===== config.mk =====
export PLATFORM = ihp-sg13g2
export DESIGN_NAME = commit_trace_monitor
export DESIGN_NICKNAME = d
export VERILOG_FILES = /design/src/rtl/sim_pkg.sv /design/src/rtl/commit_trace_fifo.sv /design/src/rtl/commit_trace_monitor.sv
export SDC_FILE = /design/constraint.sdc
export NUM_CORES = 1
export LEC_CHECK = 0
export BUFFER_PORTS_ARGS = -buffer_cell sg13g2_buf_2
export CELL_PAD_IN_SITES_DETAIL_PLACEMENT = 0
export CELL_PAD_IN_SITES_GLOBAL_PLACEMENT = 2
export CORE_UTILIZATION = 47
export CTS_BUF_LIST = sg13g2_buf_4 sg13g2_buf_8
export DETAILED_ROUTE_END_ITERATION = 8
export GPL_TIMING_DRIVEN = 0
export PLACE_DENSITY = 0.95
export SYNTH_ARGS = -nofsm -noshare
export SYNTH_HDL_FRONTEND = slang
export SYNTH_SLANG_ARGS = --single-unit

===== constraint.sdc =====
create_clock -name clock -period 3.3 [get_ports clock]
set_clock_uncertainty 0.05 [all_clocks]
set_input_delay 0.66 -clock clock [delete_from_list [all_inputs] [get_ports clock]]
set_output_delay 0.66 -clock clock [all_outputs]
set_load 0.005 [all_outputs]

===== src/rtl/sim_pkg.sv =====
// Shared simulation-top types: monitor state, trace record layout and the
// default end-of-test instruction encoding.
package sim_pkg;

  typedef enum logic [1:0] {
    IDLE  = 2'd0,
    RUN   = 2'd1,
    DRAIN = 2'd2,
    DONE  = 2'd3
  } monState_t;

  typedef struct packed {
    logic [31:0] seq;
    logic [31:0] pc;
    logic [31:0] inst;
  } traceRec_t;

  // ebreak
  localparam logic [31:0] HALT_INST_EBREAK = 32'h00100073;
  localparam int          TRACE_REC_W      = $bits(traceRec_t);

endpackage


===== src/rtl/commit_trace_fifo.sv =====
// Synchronous FIFO for trace records. A push into a full FIFO is accepted
// only when a pop happens on the same edge; otherwise it is discarded and the
// caller is expected to flag the drop. The head reads as zero while empty.
module commit_trace_fifo #(
  parameter int DEPTH = 8,
  parameter int WIDTH = 96
) (
  input  logic             clock,
  input  logic             reset,
  input  logic             push,
  input  logic [WIDTH-1:0] pushData,
  input  logic             pop,
  output logic [WIDTH-1:0] popData,
  output logic             full,
  output logic             empty
);

  localparam int PTR_W = $clog2(DEPTH);
  localparam int CNT_W = PTR_W + 1;

  logic [WIDTH-1:0] mem [DEPTH];
  logic [PTR_W-1:0] wrPtr;
  logic [PTR_W-1:0] rdPtr;
  logic [CNT_W-1:0] count;
  logic             popOk;
  logic             pushOk;

  assign empty   = (count == '0);
  assign full    = (count == CNT_W'(DEPTH));
  assign popOk   = pop & ~empty;
  assign pushOk  = push & (~full | popOk);
  assign popData = empty ? '0 : mem[rdPtr];

  // Pointer and occupancy bookkeeping; pointers wrap naturally at DEPTH.
  always_ff @(posedge clock or posedge reset) begin
    if (reset) begin
      wrPtr <= '0;
      rdPtr <= '0;
      count <= '0;
    end else begin
      if (pushOk) wrPtr <= wrPtr + 1'b1;
      if (popOk)  rdPtr <= rdPtr + 1'b1;
      case ({pushOk, popOk})
        2'b10:   count <= count + 1'b1;
        2'b01:   count <= count - 1'b1;
        default: count <= count;
      endcase
    end
  end

  // Record storage; contents are don't-care until written, so no reset.
  always_ff @(posedge clock) begin
    if (pushOk) mem[wrPtr] <= pushData;
  end

endmodule


===== src/rtl/commit_trace_monitor.sv =====
// Commit trace monitor: captures every retired instruction into a trace
// FIFO for the host checker, counts cycles/instret while the test runs and
// decides pass/fail on ebreak (a0 == 0 passes) or on timeout.
module commit_trace_monitor
  import sim_pkg::*;
#(
  parameter int          FIFO_DEPTH     = 8,
  parameter int          TIMEOUT_CYCLES = 100000,
  parameter logic [31:0] HALT_INST      = HALT_INST_EBREAK
) (
  input  logic        clock,
  input  logic        reset,
  input  logic        start_i,
  input  logic        commit_i,
  input  logic [31:0] commit_pc_i,
  input  logic [31:0] commit_inst_i,
  input  logic [31:0] a0_i,
  output logic        trace_valid_o,
  input  logic        trace_ready_i,
  output logic [31:0] trace_seq_o,
  output logic [31:0] trace_pc_o,
  output logic [31:0] trace_inst_o,
  output logic [31:0] instret_o,
  output logic [31:0] cycle_o,
  output logic        overflow_o,
  output logic        halted_o,
  output logic        pass_o,
  output logic        fail_o,
  output logic        timeout_o
);

  localparam logic [31:0] LAST_RUN_CYCLE = 32'(TIMEOUT_CYCLES - 1);

  monState_t  state;
  monState_t  nextState;
  logic [31:0] instret;
  logic [31:0] cycleCount;
  logic [31:0] a0Latched;
  logic        overflowFlag;
  logic        timeoutFlag;
  logic        running;
  logic        pushEn;
  logic        popEn;
  logic        haltCommit;
  logic        timeoutHit;
  logic        fifoFull;
  logic        fifoEmpty;
  traceRec_t   pushRec;
  traceRec_t   headRec;

  assign haltCommit = commit_i && (commit_inst_i == HALT_INST);
  assign timeoutHit = (cycleCount == LAST_RUN_CYCLE);
  assign popEn      = ~fifoEmpty & trace_ready_i;

  // State register.
  always_ff @(posedge clock or posedge reset) begin
    if (reset) state <= IDLE;
    else       state <= nextState;
  end

  // Next state: halt takes priority over a coincident timeout.
  always_comb begin
    nextState = state;
    case (state)
      IDLE:    if (start_i) nextState = RUN;
      RUN:     if (haltCommit || timeoutHit) nextState = DRAIN;
      DRAIN:   if (fifoEmpty) nextState = DONE;
      default: nextState = DONE;
    endcase
  end

  // State-decoded outputs and qualifiers.
  always_comb begin
    running  = (state == RUN);
    halted_o = (state == DONE);
    pushEn   = running & commit_i;
    pass_o   = halted_o & ~timeoutFlag & (a0Latched == '0);
    fail_o   = halted_o & (timeoutFlag | (a0Latched != '0));
  end

  // Run counters, a0 capture and sticky flags; all frozen outside RUN.
  always_ff @(posedge clock or posedge reset) begin
    if (reset) begin
      instret      <= '0;
      cycleCount   <= '0;
      a0Latched    <= '0;
      overflowFlag <= 1'b0;
      timeoutFlag  <= 1'b0;
    end else if (running) begin
      cycleCount <= cycleCount + 1'b1;
      if (commit_i) begin
        instret <= instret + 1'b1;
        if (fifoFull && !popEn) overflowFlag <= 1'b1;
      end
      if (haltCommit)      a0Latched   <= a0_i;
      else if (timeoutHit) timeoutFlag <= 1'b1;
    end
  end

  assign pushRec = '{seq: instret, pc: commit_pc_i, inst: commit_inst_i};

  commit_trace_fifo #(
    .DEPTH (FIFO_DEPTH),
    .WIDTH (TRACE_REC_W)
  ) traceFifo (
    .clock    (clock),
    .reset    (reset),
    .push     (pushEn),
    .pushData (pushRec),
    .pop      (popEn),
    .popData  (headRec),
    .full     (fifoFull),
    .empty    (fifoEmpty)
  );

  assign trace_valid_o = ~fifoEmpty;
  assign trace_seq_o   = headRec.seq;
  assign trace_pc_o    = headRec.pc;
  assign trace_inst_o  = headRec.inst;
  assign instret_o     = instret;
  assign cycle_o       = cycleCount;
  assign overflow_o    = overflowFlag;
  assign timeout_o     = timeoutFlag;

endmodule


===== ihp-sg13g2_excerpts/config.mk =====
# Excerpt of ihp-sg13g2/config.mk
# A value set with ?= is a default, which the design's own settings replace.
export DONT_USE_CELLS += \
sg13g2_lgcp_1 \
sg13g2_sighold \
sg13g2_slgcp_1 \
sg13g2_dfrbp_2
export CORE_MARGIN ?= 17.5
export PLACE_DENSITY ?= 0.65
export MIN_ROUTING_LAYER    ?= Metal2
export MAX_ROUTING_LAYER    ?= Metal5

===== ihp-sg13g2_excerpts/tech.lef =====
# Excerpt of ihp-sg13g2/lef/sg13g2_tech.lef
LAYER Metal2
  TYPE ROUTING ;
  DIRECTION VERTICAL ;
  PITCH 0.48 ;
  WIDTH 0.20 ;
END Metal2
LAYER Metal3
  TYPE ROUTING ;
  DIRECTION HORIZONTAL ;
  PITCH 0.42 ;
  WIDTH 0.20 ;
END Metal3
LAYER Metal4
  TYPE ROUTING ;
  DIRECTION VERTICAL ;
  PITCH 0.48 ;
  WIDTH 0.20 ;
END Metal4
LAYER Metal5
  TYPE ROUTING ;
  DIRECTION HORIZONTAL ;
  PITCH 0.42 ;
  WIDTH 0.20 ;
END Metal5
# Excerpt of ihp-sg13g2/lef/sg13g2_stdcell.lef
SITE CoreSite
  CLASS CORE ;
  SIZE 0.48 BY 3.78 ;
END CoreSite

===== ihp-sg13g2_excerpts/setRC.tcl =====
# Excerpt of ihp-sg13g2/setRC.tcl
# Resistance in kohm and capacitance in pF, per um of wire. Final timing uses extracted values instead.
set_layer_rc -layer Metal2 -resistance 2.53519E-03 -capacitance 1.69121E-04
set_layer_rc -layer Metal3 -resistance 1.54329E-03 -capacitance 1.82832E-04
set_layer_rc -layer Metal4 -resistance 6.31424E-04 -capacitance 1.66454E-04
set_layer_rc -layer Metal5 -resistance 6.84051E-04 -capacitance 8.57431E-05
set_wire_rc -signal -resistance 2.07259E-03 -capacitance 1.73072E-04
set_wire_rc -clock -resistance 2.48603E-03 -capacitance 1.44812E-04

===== ihp-sg13g2_excerpts/cells.lib =====
/* Excerpt of the cell library that the flow read, with its values unchanged. Cells: for some kinds
   of gate, the type with the most total area after synthesis of the first run. Some cells of the
   worst setup path after synthesis of the first run are included. Some of that path's arcs have
   their delay table, with only the index points near the path's slews and loads. Of an arc's
   conditions, only those that set its delay on the path are kept. Other cells, attributes and
   tables are omitted. */
/* ihp-sg13g2/lib/sg13g2_stdcell_typ_1p20V_25C.lib */
library (sg13g2_stdcell_typ_1p20V_25C) {
  delay_model : table_lookup;
  capacitive_load_unit (1,pf);
  leakage_power_unit : "1pW";
  time_unit : "1ns";
  voltage_unit : "1V";
  input_threshold_pct_fall : 50;
  input_threshold_pct_rise : 50;
  nom_temperature : 25;
  nom_voltage : 1.2;
  output_threshold_pct_fall : 50;
  output_threshold_pct_rise : 50;
  slew_lower_threshold_pct_fall : 20;
  slew_lower_threshold_pct_rise : 20;
  slew_upper_threshold_pct_fall : 80;
  slew_upper_threshold_pct_rise : 80;
  operating_conditions (sg13g2_stdcell_typ_1p20V_25C) {
    process : 1;
    temperature : 25;
    voltage : 1.2;
  }
  lu_table_template (TIMING_DELAY_7x7ds1) {
    variable_1 : input_net_transition;
    variable_2 : total_output_net_capacitance;
  }
  cell (sg13g2_a21oi_1) {
    area : 9.072;
    cell_leakage_power : 114.477;
    pin (Y) {
      direction : "output";
      function : "!((A1*A2)+B1)";
    }
    pin (A1) {
      direction : "input";
      capacitance : 0.00301392;
    }
    pin (A2) {
      direction : "input";
      capacitance : 0.00304949;
    }
    pin (B1) {
      direction : "input";
      capacitance : 0.00287829;
    }
  }
  cell (sg13g2_and3_1) {
    area : 12.7008;
    pin (X) {
      direction : "output";
      function : "(A*B*C)";
      timing () {
        related_pin : "C";
        timing_sense : positive_unate;
        timing_type : combinational;
        cell_fall (TIMING_DELAY_7x7ds1) {
          index_1 ("0.0186, 0.0966");
          index_2 ("0.001, 0.0234, 0.039");
          values ( \
            "0.0691248, 0.127808, 0.163167", \
            "0.107598, 0.167, 0.202496" \
          );
        }
      }
    }
    pin (A) {
      direction : "input";
      capacitance : 0.00253572;
    }
    pin (B) {
      direction : "input";
      capacitance : 0.00251441;
    }
    pin (C) {
      direction : "input";
      capacitance : 0.00252248;
    }
  }
  cell (sg13g2_buf_1) {
    area : 7.2576;
    cell_leakage_power : 110.317;
    pin (X) {
      direction : "output";
      function : "A";
    }
    pin (A) {
      direction : "input";
      capacitance : 0.00226339;
    }
  }
  cell (sg13g2_buf_2) {
    area : 9.072;
    pin (X) {
      direction : "output";
      function : "A";
      timing () {
        related_pin : "A";
        timing_sense : positive_unate;
        timing_type : combinational;
        cell_rise (TIMING_DELAY_7x7ds1) {
          index_1 ("0.0186, 0.0966");
          index_2 ("0.001, 0.0468, 0.078");
          values ( \
            "0.0560683, 0.126202, 0.169967", \
            "0.0935084, 0.164723, 0.20844" \
          );
        }
        cell_fall (TIMING_DELAY_7x7ds1) {
          index_1 ("0.0186, 0.0966, 0.174");
          index_2 ("0.001, 0.0468, 0.078");
          values ( \
            "0.0610477, 0.122568, 0.157706", \
            "0.0973287, 0.160149, 0.195372", \
            "0.121182, 0.185907, 0.221283" \
          );
        }
      }
    }
    pin (A) {
      direction : "input";
      capacitance : 0.00261926;
    }
  }
  cell (sg13g2_dfrbpq_1) {
    area : 48.9888;
    cell_leakage_power : 510.516;
    pin (Q) {
      direction : "output";
      function : "IQ";
    }
    pin (CLK) {
      direction : "input";
      capacitance : 0.00276968;
    }
    pin (D) {
      direction : "input";
      capacitance : 0.00141962;
    }
    pin (RESET_B) {
      direction : "input";
      capacitance : 0.00508666;
    }
    ff (IQ,IQN) {
      clear : "RESET_B'";
      clocked_on : "CLK";
      next_state : "D";
    }
  }
  cell (sg13g2_mux2_1) {
    area : 18.144;
    cell_leakage_power : 246.339;
    pin (X) {
      direction : "output";
      function : "(!S*A0)+(S*A1)";
      timing () {
        related_pin : "S";
        timing_sense : negative_unate;
        timing_type : combinational;
        when : "(A0 * !A1)";
        cell_fall (TIMING_DELAY_7x7ds1) {
          index_1 ("0.0186, 0.0966, 0.174");
          index_2 ("0.001, 0.0234, 0.039");
          values ( \
            "0.138607, 0.204684, 0.240811", \
            "0.171992, 0.237997, 0.274246", \
            "0.193266, 0.259153, 0.295551" \
          );
        }
      }
    }
    pin (A0) {
      direction : "input";
      capacitance : 0.00278055;
    }
    pin (A1) {
      direction : "input";
      capacitance : 0.00288461;
    }
    pin (S) {
      direction : "input";
      capacitance : 0.00505031;
    }
  }
  cell (sg13g2_nor3_1) {
    area : 9.072;
    pin (Y) {
      direction : "output";
      function : "!(A+B+C)";
      timing () {
        related_pin : "C";
        timing_sense : negative_unate;
        timing_type : combinational;
        cell_rise (TIMING_DELAY_7x7ds1) {
          index_1 ("0.0186, 0.0966, 0.174");
          index_2 ("0.001, 0.0234");
          values ( \
            "0.05497, 0.255903", \
            "0.079928, 0.28532", \
            "0.0963977, 0.315647" \
          );
        }
      }
    }
    pin (A) {
      direction : "input";
      capacitance : 0.00301098;
    }
    pin (B) {
      direction : "input";
      capacitance : 0.00302226;
    }
    pin (C) {
      direction : "input";
      capacitance : 0.00289876;
    }
  }
  cell (sg13g2_or3_1) {
    area : 12.7008;
    pin (X) {
      direction : "output";
      function : "(A+B+C)";
      timing () {
        related_pin : "C";
        timing_sense : positive_unate;
        timing_type : combinational;
        cell_fall (TIMING_DELAY_7x7ds1) {
          index_1 ("0.0186, 0.0966");
          index_2 ("0.001, 0.0234");
          values ( \
            "0.11264, 0.18736", \
            "0.141305, 0.216676" \
          );
        }
      }
    }
    pin (A) {
      direction : "input";
      capacitance : 0.00259423;
    }
    pin (B) {
      direction : "input";
      capacitance : 0.00252763;
    }
    pin (C) {
      direction : "input";
      capacitance : 0.00240308;
    }
  }
}

# ---- Cells and area after synthesis of the first run, for the excerpt's cell types
# cell_type count area_um2
set synth_cells_by_type {}
lappend synth_cells_by_type {dfrbpq_1 878 43012.2}
lappend synth_cells_by_type {mux2_1 801 14533.3}
lappend synth_cells_by_type {buf_1 159 1154.0}
lappend synth_cells_by_type {a21oi_1 102 925.3}
lappend synth_cells_by_type {buf_2 47 426.4}
lappend synth_cells_by_type {nor3_1 14 127.0}
lappend synth_cells_by_type {or3_1 2 25.4}
lappend synth_cells_by_type {and3_1 1 12.7}
lappend synth_cells_by_type {{other types (26)} 738 13506.3}
lappend synth_cells_by_type {{all cells} 2742 73722.6}

# ---- Cell delays on the worst setup path before layout of the first run
# OpenSTA, ideal clock, no wires.
dict set report synth_launch {
  path_kind {in2reg}
  input_arrival_ns 0.6600
}
# cell_type arc edges input_slew_ns load_cap_pF arc_delay_ns
set synth_arcs {}
lappend synth_arcs {buf_2 {A -> X} {rise -> rise} 0.0000 0.0207 0.0772}
lappend synth_arcs {nor2_1 {B -> Y} {rise -> fall} 0.0527 0.0025 0.0354}
lappend synth_arcs {and3_1 {C -> X} {fall -> fall} 0.0254 0.0026 0.0766}
lappend synth_arcs {buf_2 {A -> X} {fall -> fall} 0.0214 0.0133 0.0789}
lappend synth_arcs {or3_1 {C -> X} {fall -> fall} 0.0336 0.0022 0.1223}
lappend synth_arcs {buf_1 {A -> X} {fall -> fall} 0.0321 0.0113 0.0838}
lappend synth_arcs {nor3_1 {C -> Y} {fall -> rise} 0.0447 0.0039 0.0892}
lappend synth_arcs {buf_4 {A -> X} {rise -> rise} 0.0914 0.0280 0.1322}
lappend synth_arcs {buf_8 {A -> X} {rise -> rise} 0.0472 0.0654 0.0951}
lappend synth_arcs {buf_8 {A -> X} {rise -> rise} 0.0465 0.0510 0.0891}
lappend synth_arcs {mux2_1 {S -> X} {rise -> fall} 0.0396 0.0014 0.1489}
dict set report synth_capture {
  t_arrival_ns 1.6886
  required_time_ns 3.1276
  setup_slack_ns 1.4391
}

==> impl_metrics.ini, run 1 <==
[outcome]
status = complete, but fails checks
failed_checks = max-fanout violations

[placement]
placement.setup.worst_slack_ns = 0.139
routabilityCongestion = 0.483
placement.io_buffers = 201
dpl.hpwl_um = 114000

[critical_path]
beginning_of_the_worst_register_to_register_path = state[0]
setup.reg_to_reg.worst_slack_ns = 0.85
critPathCaptureType = output port
criticalPathCategory = reg2out
worstPathRequired_ns = 2.59
cp-start-kind = register
critical_path.reg2reg.endpoint = traceFifo.mem[0][58]
rr_worst_depth = 12
critPathArrivalTime_ns = 2.31
timing.critical_path.fanout_max = 8

[power_and_ir_drop]
leakagePower_nw = 4910
power_mw = 37.2
maximum_vdd_drop_mv = 6.23
total_power_per_unit_cell_area_nw_per_um2 = 433

[final_layout]
fillCellCount = 7881
register_area_um2 = 43000
fin_nets = 4177
drive_above_1_share_pct = 12.4
syn2layout_area_growth_pct = 16.5
antennaDiodeCount = 0
mostFrequentLayoutCell = dfrbpq_1
multi_input_area_um2 = 27100
mostFrequentLayoutCells = dfrbpq_1, mux2_1, tiehi

[clock_tree]
cts_root_buf = buf_8
cts.htree.levels = 4
cts_resized = 14
postCtsHoldBufs = 0
clk-insertion-delay-late_ns = 0.40
post-cts-setup-buffer-count = 0
cts_tree = built
cts_sink_cnt = 878
cts_buffer_depth = 3
clk_pin_slew_ns = 0.03
clock_buffers_created_by_tritoncts = 127

[timing]
period_minus_slack_ns = 3.02
setup_ws_ns = 0.285
tightest_pin_transition_ns = 0.474
period_share_pct = 91.4
timing.max_slew.rel_slack_pct = 81.1
max_freq_mhz = 332
fanout_violations = 1
final-setup-viol-count = 0
final_hold_vio_count = 0
fin_worst_hold_slack_ns = 0.235
final.setup.tns_ns = 0
rsz0062_at_grt = false
final_max_slew_viol_count = 0

[routing]
wl_per_cell_um = 36.6
drt-total-wl_um = 149000
routed-wl-metal3_um = 67400
drt_pre_antenna_iters = 5
detailed_route_vias_per_instance = 5.88
route.metal4.wl_um = 2300
postRouteAntennaNets = 0
dr_total_vias = 23986
detail_route.iter0.violations = 1035
wirelength_metal2_um = 79400
number_of_remaining_drc_errors = 0

[global_route]
grt.total_usage_pct = 10.3
grt_first_pass_wirelength_um = 216000
antenna_found_initial = 1
grt_pass1_vias = 26548
grt.overflow.total = 0
grt_max_degree = 17

[die]
tapcell.inserted = 0
core-area_um2 = 155000
floorplan.die_area_um2 = 186000
rows = 104
fp.dieH_um = 431
die_width_um = 431
io-pin-count = 267
initial_utilization_pct = 47.4

[synth]
ys_seq_elements = 878
synth_cell_type_count = 34
post_synth_instance_area_um2 = 73700
synth_top_area_share_pct = 58.3
synth-warning-count = 1
synth.yosys.seq_area_share_pct = 58.3
average_instance_area_after_synthesis_um2 = 26.9
synth_area_leader_cell = dfrbpq_1
top_area_cells_in_the_synthesized_netlist = dfrbpq_1, mux2_1, mux4_1
synthCells = 2742

[worst_hold_path]
hold_path_depth = 1
hold_class = reg2reg
whs_endpoint = overflow_o
timing.hold.worst.start = overflow_o

[run]
timing.max_cap.violations = 0
## worst max-delay path by stage
stage                       start                  to  slack, ns  cells after the start
2_1_floorplan               reset        a0Latched[0]       0.49                      1
3_3_place_gp                reset  traceFifo.wrPtr[2]      -0.57                      2
3_5_place_dp   traceFifo.rdPtr[0]     trace_seq_o[22]       0.14                      9
4_1_cts        traceFifo.rdPtr[1]     trace_seq_o[27]       0.01                      9
5_1_grt        traceFifo.count[3]     trace_seq_o[29]       0.04                      9
6_report       traceFifo.count[3]     trace_seq_o[29]       0.28                      9
## per-layer routing
| layer | track usage (%) | up-vias | part of all wire (%) |
|---|---|---|---|
| Metal1 | - | 12654 | - |
| Metal2 | 24.3 | 11100 | 53 |
| Metal3 | 17.1 | 226 | 45 |
| Metal4 | 0.209 | 6 | 1.5 |
| Metal5 | 0 | - | 0.045 |
## worst max-delay path: stages, from the launching register on
cell	delay (ns)
dfrbpq_1	0.16
buf_1	0.11
nor2_1	0.09
and2_2	0.25
buf_2	0.17
buf_1	0.29
buf_1	0.21
buf_1	0.27
a21oi_1	0.21
buf_2	0.13
## through the flow
stage | utilization [%] | cell area [µm²] | instances
finish | 55.3 | 85900 | 4078
global route | 55.3 | 85900 | 4078
CTS | 55.3 | 85900 | 4081
detailed placement | 53.3 | 82900 | 3950
floorplan | - | 79300 | 3509
global placement | 52.2 | 81100 | 3710
## registers in the layout, indices dropped and copies added, names as in the netlist
name	flops
a0Latched	32
cycle_o	32
instret_o	32
overflow_o	1
state	2
timeout_o	1
traceFifo.count	4
traceFifo.mem	768
traceFifo.rdPtr	3
traceFifo.wrPtr	3
## synthesized netlist by cell type
master	instances
mux4_1	192
nand3_1	25
o21ai_1	3
nand2b_2	1
and2_1	12
xor2_1	17
and3_1	1
nand4_1	20
buf_8	45
buf_2	47
buf_1	159
or2_1	5
a21oi_1	102
a21o_1	4
nor3_2	4
nand3b_1	4
nor4_1	19
inv_1	16
mux2_1	801
nand2b_1	96
a22oi_1	2
nor2_2	1
nor3_1	14
and4_1	8
dfrbpq_1	878
buf_4	60
or4_1	1
or3_1	2
nor2_1	21
nor4_2	1
tiehi	1
nand2_1	125
nor2b_1	2
xnor2_1	53
## kinds of logic (layout without fill, tap and decap cells)
kind of cell,after synthesis,count (layout),synth area share (%)
compound gates,111,111,1.39
xor+xnor,70,70,1.38
buf+inv,327,896,4.88
flops,878,878,58.3
mux,993,993,29.6
other cells,1,768,0.00984
simple gates,362,362,4.36
## power by group
group	internal, mW	switching (mW)	total, mW
Sequential	19.3	1.22	20.5
Combinational	6.59	4.61	11.2
Clock	2.87	2.63	5.50
Total	28.7	8.46	37.2
## final cells by class
cell class / instances / area share [%]
flip-flops and latches: 878 / 50.1
multi-input cells: 1536 / 31.5
tie cells: 768 / 6.49
repair buffers: 441 / 4.18
plain buffers: 308 / 4.07
clock buffers: 129 / 3.54
inverters: 16 / 0.101
clock inverters: 2 / 0.0127
No activity file was read; power rests on OpenSTA's default activity.
==> inputs of run 2 (changes only) <==
- PLACE_DENSITY: 0.95 -> not set
- PLACE_DENSITY_LB_ADDON: not set -> 0.05
==> impl_metrics.ini, run 2 (synthesized netlist as in run 1, its figures left out) <==
[final_layout]
number_of_flip_flops_under_the_largest_register_name = 768
fin_nets = 4177
syn2layout_area_growth_pct = 16.5
fillCellCount = 7901
mostFrequentLayoutCell = dfrbpq_1
drive_above_1_share_pct = 12.5
antennaDiodeCount = 0
mostFrequentLayoutCells = dfrbpq_1, mux2_1, tiehi
largest_register_by_flop_count = traceFifo.mem

[worst_hold_path]
hold_class = reg2reg

[die]
core-area_um2 = 155000
initial_utilization_pct = 47.4
floorplan.die_area_um2 = 186000
fp.dieH_um = 431
die_width_um = 431
tapcell.inserted = 0
io-pin-count = 267
rows = 104

[outcome]
status = complete, but fails checks
failed_checks = max-fanout violations

[timing]
rsz0062_at_grt = false
setup_ws_ns = 0.283
period_share_pct = 91.4
final.setup.tns_ns = 0
period_minus_slack_ns = 3.02
final_max_slew_viol_count = 0
tightest_pin_transition_ns = 0.558
fin_worst_hold_slack_ns = 0.240
final-setup-viol-count = 0
timing.max_slew.rel_slack_pct = 77.7
fanout_violations = 1
max_freq_mhz = 331
final_hold_vio_count = 0

[placement]
dpl.hpwl_um = 122000
routabilityCongestion = 0.497
placement.io_buffers = 201
placement.setup.worst_slack_ns = 0.0132

[routing]
detailed_route_vias_per_instance = 6.04
drt_pre_antenna_iters = 5
number_of_remaining_drc_errors = 0
drt-total-wl_um = 160000
dr_total_vias = 24610
wl_per_cell_um = 39.1
detail_route.iter0.violations = 1081
postRouteAntennaNets = 0

[clock_tree]
cts.htree.levels = 4
clk_pin_slew_ns = 0.03
postCtsHoldBufs = 0
cts_sink_cnt = 878
clk-insertion-delay-late_ns = 0.41
cts_root_buf = buf_8
clock_buffers_created_by_tritoncts = 127
cts_buffer_depth = 3
cts_tree = built

[critical_path]
critPathCaptureType = output port
cp-start-kind = register
critPathArrivalTime_ns = 2.31
criticalPathCategory = reg2out
worstPathRequired_ns = 2.59
timing.critical_path.fanout_max = 8

[global_route]
grt_pass1_vias = 27264
grt.total_usage_pct = 11.0
antenna_found_initial = 1
grt_first_pass_wirelength_um = 230000
grt.overflow.total = 0
grt_max_degree = 17

[power_and_ir_drop]
power_mw = 37.4
total_power_per_unit_cell_area_nw_per_um2 = 435
maximum_vdd_drop_mv = 10.1
leakagePower_nw = 4910

[run]
timing.max_cap.violations = 0
## run 2: cell types whose count changed in the layout (fill, tap and decap cells not counted), sizes merged
| cell | previous run | this run |
|---|---|---|
| inv | 18 | 17 |
## run 2: routing by layer
layer | global-route usage, % | routed length, µm | vias to the layer above
Metal1 | - | - | 12661
Metal2 | 26.7 | 87000 | 11703
Metal3 | 17.7 | 70400 | 244
Metal4 | 0.209 | 2140 | 2
Metal5 | 0 | 50 | -
## run 2: critical path, stage by stage (launching register included)
cell and delay, ns:
dfrbpq_1 0.38, buf_2 0.31, buf_2 0.18, buf_1 0.38, mux4_1 0.30, nand2_1 0.10
a21oi_1 0.13, buf_2 0.11
## run 2: final cells by class
type	count	area, µm²	share of cell area [%]
sequential	878	43000	50.1
multi-input combinational	1536	27100	31.5
tie	768	5570	6.49
timing repair buffer	440	3590	4.17
buffer	309	3500	4.08
clock buffer	129	3040	3.54
inverter	16	87.1	0.101
clock inverter	1	7.26	0.00845
## run 2: power by group
part | switching, mW | internal [mW]
logic | 4.79 | 6.61
registers | 1.25 | 19.3
clock network | 2.62 | 2.87
## run 2: final timing paths
check | from | end | slack [ns] | cells past startpoint
worst max-delay path | traceFifo.rdPtr[0] | trace_inst_o[31] | 0.28 | 7
min in group asynchronous | reset | cycle_o[16] | 0.86 | 4
max in group asynchronous | reset | cycle_o[12] | 1.63 | 6
worst min-delay path | overflow_o | overflow_o | 0.24 | 1
worst max register to register | state[0] | traceFifo.mem[0][88] | 0.63 | 12
worst min register to register | overflow_o | overflow_o | 0.24 | 1
## run 2: per-stage QoR
stage	instance area [µm²]	utilization, %	std cells
floorplan	79300	-	3509
global placement	81100	52.2	3710
detailed placement	82800	53.3	3949
CTS	85900	55.3	4079
global route	85900	55.3	4077
finish	85900	55.3	4077
## run 2: what timing repair did
action	in CTS	in global routing
setup buffers	0	0
endpoints found under the setup margin	79	49
resized for setup	10	10
==> inputs of run 3 (changes only) <==
- RECOVER_POWER: not set -> 100
- SLEW_MARGIN: not set -> 20
==> impl_metrics.ini, run 3 (synthesized netlist as in run 1, its figures left out) <==
[critical_path]
timing.critical_path.fanout_max = 8
critPathArrivalTime_ns = 3.34
critPathCaptureType = register
critical_path.reg2reg.endpoint = traceFifo.mem[2][91]
beginning_of_the_worst_register_to_register_path = state[0]
rr_worst_depth = 12
setup.reg_to_reg.worst_slack_ns = 0.25
cp-start-kind = input port
criticalPathCategory = in2reg
worstPathRequired_ns = 3.54

[routing]
route.metal4.wl_um = 1990
dr_total_vias = 24615
number_of_remaining_drc_errors = 0
wl_per_cell_um = 39.1
postRouteAntennaNets = 0
drt-total-wl_um = 160000
drt_pre_antenna_iters = 6
dr.max_layer_used = Metal5
routed-wl-metal3_um = 70400
detailed_route_vias_per_instance = 6.04
wirelength_metal2_um = 87200
detail_route.iter0.violations = 1123

[final_layout]
mostFrequentLayoutCells = dfrbpq_1, mux2_1, tiehi
fin_nets = 4177
number_of_flip_flops_under_the_largest_register_name = 768
multi_input_area_um2 = 27100
fin_cells = 4077
mostFrequentLayoutCell = dfrbpq_1
fillCellCount = 8056
antennaDiodeCount = 0
final_cell_area_um2 = 84600
register_area_um2 = 43000
drive_above_1_share_pct = 6.40
syn2layout_area_growth_pct = 14.8
largest_register_by_flop_count = traceFifo.mem

[die]
floorplan.die_area_um2 = 186000
core-area_um2 = 155000
tapcell.inserted = 0
rows = 104
die_width_um = 431
initial_utilization_pct = 47.4
fp.dieH_um = 431
io-pin-count = 267

[timing]
period_share_pct = 94.1
final-setup-viol-count = 0
timing.max_slew.rel_slack_pct = 77.7
max_freq_mhz = 322
fin_worst_hold_slack_ns = 0.239
tightest_pin_transition_ns = 0.560
final_hold_vio_count = 0
final_max_slew_viol_count = 0
rsz0062_at_grt = false
period_minus_slack_ns = 3.11
fanout_violations = 1
final.setup.tns_ns = 0

[worst_hold_path]
timing.hold.worst.start = overflow_o
hold_path_depth = 1
whs_endpoint = overflow_o
hold_class = reg2reg

[clock_tree]
clock_buffers_created_by_tritoncts = 127
cts_sink_cnt = 878
cts_tree = built
clk-insertion-delay-late_ns = 0.41
cts_buffer_depth = 3
post-cts-setup-buffer-count = 0
clk_pin_slew_ns = 0.03
cts_root_buf = buf_8
cts.htree.levels = 4

[power_and_ir_drop]
power_mw = 37.0
power_frac_clock_pct = 14.9
combPwrFrac_pct = 29.7
switchingPower_mw = 8.63
p_sw_share_pct = 23.3
total_power_per_unit_cell_area_nw_per_um2 = 438
sequential_power_share_pct = 55.4
maximum_vdd_drop_mv = 10.0
internal-power_mw = 28.4
leakagePower_nw = 4940

[global_route]
grt_max_degree = 17
grt_first_pass_wirelength_um = 230000
antenna_found_initial = 1
grt.total_usage_pct = 11.0
grt_pass1_vias = 27264
grt.overflow.total = 0

[outcome]
status = complete, but fails checks
failed_checks = max-fanout violations

[placement]
postPlaceCellArea_um2 = 82800
placement.io_buffers = 201
dpl.hpwl_um = 122000
dp.cells = 3949
routabilityCongestion = 0.497

[run]
timing.max_cap.violations = 0
[run 3: cell types whose count changed in the layout (fill, tap and decap cells not counted), sizes merged]
cell         change
dlygate4sd2      +1
buf              -1
[run 3: worst max-delay path by stage]
stage	start	to	slack, ns	cells after the start
after floorplan	reset	a0Latched[0]	0.49	1
after global placement	reset	traceFifo.count[3]	-0.55	2
after detailed placement	commit_i	traceFifo.mem[0][88]	0.01	12
after CTS	traceFifo.count[3]	trace_seq_o[30]	0.004	10
after global routing	traceFifo.count[3]	trace_seq_o[30]	0.007	9
final	commit_i	traceFifo.mem[2][91]	0.19	12
[run 3: repair_timing]
item | in CTS | in global routing
hold endpoints to repair | 0 | 0
setup endpoints to repair | 79 | 49
pin swaps | 0 | 0
gates resized for setup | 10 | 10
hold buffers | 0 | 0
[run 3: layout make-up]
| cell class | count | share of cell area (%) |
|---|---|---|
| inverter | 16 | 0.103 |
| sequential | 878 | 50.8 |
| clock buffer | 129 | 3.60 |
| tie | 768 | 6.59 |
| multi-input combinational | 1536 | 32.0 |
| buffer | 309 | 2.94 |
| timing repair buffer | 440 | 3.94 |
| clock inverter | 1 | 0.00858 |
[run 3: power groups by stage]
stage	Clock, mW	Sequential [mW]	Combinational (mW)
6_report	5.51	20.5	11.0
5_1_grt	5.92	20.7	11.9
4_1_cts	5.54	20.5	11.6
3_5_place_dp	0	20.6	11.5
3_3_place_gp	0	20.4	10.9
2_1_floorplan	0	20.1	8.03
[run 3: worst max-delay path, cell delays in order]
cell      delay [ns]
buf_2           0.15
nand3b_1        0.32
buf_1           0.25
or3_1           0.19
buf_1           0.10
nor3_1          0.09
buf_1           0.28
buf_8           0.16
buf_1           0.30
buf_1           0.27
buf_1           0.33
mux2_1          0.24
[run 3: routing by layer]
metal | vias to the layer above | GRT usage [%]
Metal1 | 12657 | -
Metal3 | 241 | 17.7
Metal2 | 11715 | 26.7
Metal4 | 2 | 0.209
Metal5 | - | 0
[run 3: stage by stage]
stage	util (%)	worst slack, ns
floorplan	-	0.494
global placement	52.2	-0.550
detailed placement	53.3	0.0132
CTS	55.3	0.00431
global route	54.4	0.00720
finish	54.4	0.195
